$ cat src/rtl/pipe_tx_block_framer.sv
// Single-lane 128b/130b transmit framer: splits each scrambled block into PIPE beats,
// flags block starts and inserts the periodic TxDataValid=0 gap cycle.
//
// state  | meaning
// S_OFF  | electrical idle, upstream held off
// S_WAIT | link active, no block on the lane
// S_BEAT | driving beat beat_q of the held block
// S_GAP  | rate-matching cycle with TxDataValid=0
module pipe_tx_block_framer #(
    parameter int MAXPIPEWIDTH = 32
) (
    input  logic                      PCLK,
    input  logic                      reset,
    input  logic                      tx_en,
    input  logic [127:0]              blk_data,
    input  logic [1:0]                blk_sync,
    input  logic                      blk_valid,
    output logic                      blk_ready,
    output logic [MAXPIPEWIDTH-1:0]   TxData,
    output logic                      TxDataValid,
    output logic                      TxStartBlock,
    output logic [1:0]                TxSyncHeader,
    output logic [MAXPIPEWIDTH/8-1:0] TxDataK,
    output logic                      TxElecIdle,
    output logic                      underrun
);

    localparam int BEATS      = 128 / MAXPIPEWIDTH;
    localparam int GAP_BLOCKS = MAXPIPEWIDTH / 2;
    localparam int BCW        = $clog2(BEATS);
    localparam int GCW        = $clog2(GAP_BLOCKS);
    localparam logic [BCW-1:0] LAST_BEAT = BCW'(BEATS - 1);
    localparam logic [GCW-1:0] LAST_BLK  = GCW'(GAP_BLOCKS - 1);

    typedef enum logic [1:0] {S_OFF, S_WAIT, S_BEAT, S_GAP} state_t;

    state_t                  state_q, state_d;
    logic [BCW-1:0]          beat_q, beat_d, beat_nxt;
    logic [GCW-1:0]          blk_q, blk_d;
    logic [127:0]            hold_q, hold_d;
    logic [MAXPIPEWIDTH-1:0] data_q, data_d;
    logic                    valid_q, valid_d;
    logic                    start_q, start_d;
    logic [1:0]              sync_q, sync_d;
    logic                    idle_q, idle_d;
    logic                    undr_q, undr_d;
    logic                    last_beat;
    logic                    xfer;

    assign last_beat = (state_q == S_BEAT) && (beat_q == LAST_BEAT);

    always_comb begin
        blk_ready = tx_en && ((state_q == S_WAIT) || (state_q == S_GAP) ||
                              (last_beat && (blk_q != LAST_BLK)));
    end

    assign xfer = blk_valid && blk_ready;

    always_comb begin
        state_d  = state_q;
        beat_d   = beat_q;
        beat_nxt = beat_q + 1'b1;
        blk_d    = blk_q;
        hold_d   = hold_q;
        data_d   = data_q;
        valid_d  = 1'b0;
        start_d  = 1'b0;
        sync_d   = 2'b00;
        idle_d   = 1'b0;
        undr_d   = undr_q;
        if (!tx_en) begin
            // abandon any block in flight; underrun is sticky across idle
            state_d = S_OFF;
            beat_d  = '0;
            blk_d   = '0;
            idle_d  = 1'b1;
        end else begin
            case (state_q)
                S_OFF: state_d = S_WAIT;
                S_BEAT: begin
                    if (!last_beat) begin
                        beat_d  = beat_nxt;
                        valid_d = 1'b1;
                        data_d  = hold_q[MAXPIPEWIDTH*int'(beat_nxt) +: MAXPIPEWIDTH];
                    end else if (blk_q == LAST_BLK) begin
                        blk_d   = '0;
                        state_d = S_GAP;
                    end else begin
                        blk_d = blk_q + 1'b1;
                        if (!xfer) begin
                            state_d = S_WAIT;
                            undr_d  = 1'b1;
                        end
                    end
                end
                S_GAP: begin
                    if (!xfer) begin
                        state_d = S_WAIT;
                        undr_d  = 1'b1;
                    end
                end
                default: ;
            endcase
            // a new block drives beat 0 straight from the input, no bubble
            if (xfer) begin
                state_d = S_BEAT;
                beat_d  = '0;
                hold_d  = blk_data;
                valid_d = 1'b1;
                start_d = 1'b1;
                sync_d  = blk_sync;
                data_d  = blk_data[MAXPIPEWIDTH-1:0];
            end
        end
    end

    always_ff @(posedge PCLK or posedge reset) begin
        if (reset) begin
            state_q <= S_OFF;
            beat_q  <= '0;
            blk_q   <= '0;
            hold_q  <= '0;
            data_q  <= '0;
            valid_q <= 1'b0;
            start_q <= 1'b0;
            sync_q  <= 2'b00;
            idle_q  <= 1'b1;
            undr_q  <= 1'b0;
        end else begin
            state_q <= state_d;
            beat_q  <= beat_d;
            blk_q   <= blk_d;
            hold_q  <= hold_d;
            data_q  <= data_d;
            valid_q <= valid_d;
            start_q <= start_d;
            sync_q  <= sync_d;
            idle_q  <= idle_d;
            undr_q  <= undr_d;
        end
    end

    assign TxData       = data_q;
    assign TxDataValid  = valid_q;
    assign TxStartBlock = start_q;
    assign TxSyncHeader = sync_q;
    assign TxDataK      = '0;
    assign TxElecIdle   = idle_q;
    assign underrun     = undr_q;

endmodule

$ cat config.mk
export PLATFORM = ihp-sg13g2
export DESIGN_NAME = pipe_tx_block_framer
export DESIGN_NICKNAME = d
export VERILOG_FILES = /design/src/rtl/pipe_tx_block_framer.sv
export SDC_FILE = /design/constraint.sdc
export NUM_CORES = 1
export LEC_CHECK = 0
export ABC_AREA = 0
export BUFFER_PORTS_ARGS = -buffer_cell sg13g2_buf_4
export CAP_MARGIN = 20
export CELL_PAD_IN_SITES_DETAIL_PLACEMENT = 1
export CELL_PAD_IN_SITES_GLOBAL_PLACEMENT = 2
export CORE_UTILIZATION = 38
export CTS_BUF_LIST = sg13g2_buf_8
export DETAILED_ROUTE_END_ITERATION = 6
export GPL_ROUTABILITY_DRIVEN = 0
export PLACE_DENSITY_LB_ADDON = 0.15
export SYNTH_ARGS = -nofsm -noshare
export SYNTH_HDL_FRONTEND = slang
export SYNTH_SLANG_ARGS = --single-unit
$ cat constraint.sdc
create_clock -name PCLK -period 4.3 [get_ports PCLK]
set_clock_uncertainty 0.15 [all_clocks]
set_input_delay 1.29 -clock PCLK [delete_from_list [all_inputs] [get_ports PCLK]]
set_output_delay 1.29 -clock PCLK [all_outputs]
set_load 0.02 [all_outputs]
# Word level (Yosys, flattened, before mapping)
# Index checks and enable logic that the tools add are counted.
[word_totals] wordCells=73 register_bits=174 inputBits=134 output_inout_bits=43
[op_classes] muxes=29 n_eq_ne=15 n_reduce_logical=16 add_sub_neg=2 n_shift=1
[op_table] operator="$shiftx A128 B8 Y32" count=1
[op_table] operator="$mux W32" count=3
[op_table] operator="$mux W2" count=10
[op_table] operator="$mux W4" count=4
[op_table] operator="$mux W1" count=10
[op_table] operator="$ne A4 B4 Y1 const B" count=2
[op_table] operator="$reduce_and A2 Y1" count=4
[op_table] operator="$eq A2 B2 Y1 const B" count=3
[op_table] operator="$ne A2 B1 Y1 const B" count=3
[op_table] operator="$add A4 B1 Y4 const B" count=1
[op_table] operator="$eq A4 B4 Y1 const B" count=1
[op_table] operator="$logic_and A1 B1 Y1" count=4
[op_table] operator="$ne A2 B2 Y1 const B" count=2
[op_table] operator="$ne A4 B2 Y1 const B" count=1
[op_table] operator="$pmux W2 S2" count=1
[op_table] operator="$reduce_and A4 Y1" count=1
[op_table] operator="$reduce_bool A2 Y1" count=2
[op_table] operator="$ne A3 B1 Y1 const B" count=1
[op_table] operator="$ne A3 B2 Y1 const B" count=1
[op_table] operator="$reduce_and A3 Y1" count=1
[op_table] operator="$add A2 B1 Y2 const B" count=1
[op_table] operator="$eq A2 B1 Y1 const B" count=1
[op_table] operator="$logic_not A2 Y1" count=1
[op_table] operator="$logic_or A1 B1 Y1" count=2
[op_table] operator="2 further kinds" count=2

# Depth between registers and ports, before layout
[depth] depth_word=10 depth_mapped=9 depth_no_buf=6

# Least setup slack after synthesis
# OpenSTA, ideal clock, no wires.
[synth_path] path_type="input to output" start="in tx_en" end="out blk_ready" stages=2 arrival_ps=1518 slack_ps=1342 required_ps=2860 n_path_buf=0 path_cell_list="inv_1 -> a21oi_2"
[synth_via] elab_chain_cells=1
[synth_lines] element="from (decl)" line_no="14" rtl="input logic tx_en,"
[synth_lines] element="$logic_and A1 B1 Y1" line_no="53" rtl="blk_ready = tx_en && ((state_q == S_WAIT) || (state_q == S_GAP) ||"
[synth_lines] element="to (decl)" line_no="18" rtl="output logic blk_ready,"
# Every way passes these cells.

# Worst setup path after layout
# Ends and elaborated chain as after synthesis.

==> impl_results.md <==
* Post-DP HPWL at 22.2 mm
* Most frequent cells in the layout: mux2_1 (192), dfrbpq_1 (174), buf_4 (173), buf_1 (64), buf_8 (49)
* Util after Layout at 49.3%
* Syn Area/Cell at 29.6 sq um
* Sequential-to-total area share from yosys stat at 60.5%
* Vias in the first global route at between 5000 and 6000
* Antenna Violating Nets Remaining at 0
* Global-route wire length before repair at 42.7 mm
* Vias per cell at 6.25
* Power density cells at 269 mW/mm^2
* Die area at ~0.052 sq mm
* DP Worst Slack at around 1200 ps
* Synth Register Bits at ~170
* Cts hold-fix bufs at 0
* Storage element area at around 0.0085 sq mm
* Distinct cells, synth at 27
* Final Hold Viols at 0
* Proportion of layout cells with a drive suffix above 1 at a little under a third
* CP peak stage delay at 130 ps
* Crit path top cell by count: buf_4
* Metal4 Wirelength at 108 um
* Initial antenna violation count at 0
* Syn-to-layout area delta at 26.9%
* Hold slack at between 100 and 150 ps
* Diodes inserted at 0
* Die Height at about 230 um
* Core area at ~0.036 sq mm
* CTS tree: built
* Wl on Metal2 at 15.1 mm
* WP data arrival at 1630 ps
* Reg-to-reg endpoint: hold_q[86]
* Hold path startpoint: underrun
* Hold Path Depth at 1
* Final wirelength at approximately 28 mm
* Hold Path Class: reg2reg
* # setup viols final at 0
* Skew-Pair Late Insertion Delay at approximately 310 ps
* Total Neg Setup Slack at 0 ps
* Slowest CP cell: buf_4
* DIE WIDTH at about 230 um
* Status: complete, but fails checks
* # IOs at between 150 and 200
* Worst-Margin Slew at 573 ps
* R2R Setup Slk at ~2200 ps
* Tmin final at 3070 ps
* NumNets Final at just under 900
* GRT Total Usage at 7.37%
* Post-route DRC at 0
* Lkg Pwr at 1250 nW
* Pin count of the biggest net entering global routing at 17
* Max-fanout violation count at 1
* Crit path kind: in2out
* Pins Over Slew Limit at 0
* Metal3 WL at 13.1 mm
* RSZ-0062 raised after global routing: no
* Filler instances at approximately 2100
* Overall via count from detail_route at 4660
* Hold path endpoint: underrun
* Post-Synthesis Cells at 476
* Postcts setup bufs at 0
* Initial DRC count at 166
* CP Cell Sequence: buf_4, inv_1, a21oi_2, buf_4
* Max IR drop VDD at about 2.3 mV
* Clock transition at path regs at 20 ps
* Fin crit share at 71.4%
* Root Buffer: buf_8
* Starting Density at 38.8%
* Fmax at between 300 and 400 MHz
* Yosys warning count at 1
* Tapcell count at 0
* Commonest non-fill, non-tap cell in the layout: mux2_1
* Num rows at 50
* R2R Path Start: blk_q[0]
* Synthesized area at 0.0141 sq mm
* Crit end category: output pin
* Required @ worst endpoint at between 2000 and 3000 ps
* Inserted Clock Buffers at 49
* Rel. slew slack at 77.1%
* Area occupied by multi-input gates at 0.00505 sq mm
* Global route overflow at 0
* PnR worst setup slack at 1230 ps
* Clk buf depth at 3
* DR WL/cell at 38.0 um
* Max-cap violations at 0
* Clock H-tree levels at 5
* TritonCTS Sinks at 174
* Crit-path max FO at 4
* Post-cts resize count at 0
* Port Buf Inserts at 172
* TritonRoute pass-1 iters at 4
* Critical path launch point type: input port
* Reg2reg path depth at 9
* Failing checks: max-fanout violations
## sequential cells by signal (all words and copies together) (netlist names)
signal / cells
TxSyncHeader: 2
TxDataValid: 1
TxElecIdle: 1
blk_q: 4
beat_q: 2
underrun: 1
TxData: 32
TxStartBlock: 1
hold_q: 128
state_q: 2
## area by class of cell
type / instances / area share [%]
multi-input combinational: 259 / 28.3
tie: 4 / 0.162
inverter: 7 / 0.233
sequential: 174 / 47.7
clock buffer: 49 / 6.47
clock inverter: 14 / 0.426
timing repair buffer: 239 / 16.7
## cells in the mapped netlist
cell      number  share of area, %
a21oi_1        1             0.064
a21oi_2        1              0.10
a221oi_1       1              0.10
and2_1         5              0.32
and3_1         1             0.090
buf_1         14              0.72
buf_2          1             0.064
buf_4         14               1.4
buf_8          6               1.0
dfrbpq_1     174                61
inv_1          6              0.23
inv_2          1             0.052
mux2_1       192                25
mux4_1        32               8.7
nand2_1        4              0.21
nand2_2        1             0.077
nand2b_1       1             0.064
nand3_1        2              0.13
nand4_1        2              0.15
nor2_1         5              0.26
nor2b_2        1             0.090
nor3_1         2              0.13
nor4_1         2              0.15
o21ai_1        2              0.13
tielo          1             0.052
xnor2_1        2              0.21
xor2_1         2              0.21
## power by group
part / switching, mW / internal [mW]
registers: 0.138 / 2.66
clock network: 0.481 / 0.844
logic: 0.228 / 0.450
## worst max-delay path by stage
| stage | from | to | slack [ps] |
|---|---|---|---|
| floorplan | reset | TxDataValid | 1150 |
| global placement | tx_en | blk_ready | 1230 |
| detailed placement | tx_en | blk_ready | 1220 |
| CTS | tx_en | blk_ready | 1220 |
| global route | tx_en | blk_ready | 1200 |
| finish | tx_en | blk_ready | 1230 |
## stage by stage
stage / total power [mW] / cells / area [sq um]
2_1_floorplan: 3.21 / 479 / 14100
3_3_place_gp: 3.49 / 683 / 16600
3_5_place_dp: 3.51 / 683 / 16600
4_1_cts: 4.85 / 746 / 17900
5_1_grt: 4.98 / 746 / 17900
6_report: 4.81 / 746 / 17900
## per-layer routing
layer	up-vias	track usage (%)	part of all wire [%]
Metal5	-	0	0
Metal3	16	12.1	46
Metal4	0	0	0.38
Metal1	2450	-	-
Metal2	2194	18.0	53
## critical path, delay by kind of cell
family	cells	cell delay, ps
AO/OA/AOI/OAI	1	90
buffers and inverters	3	250
## kinds of logic after synthesis
family | Yosys count | share of synthesized area, %
other cells | 1 | 0.0515
buf+inv | 42 | 3.52
compound gates | 5 | 0.399
xor+xnor | 4 | 0.412
simple gates | 26 | 1.68
flops | 174 | 60.5
mux | 224 | 33.4
No activity file was read; power rests on OpenSTA's default activity.
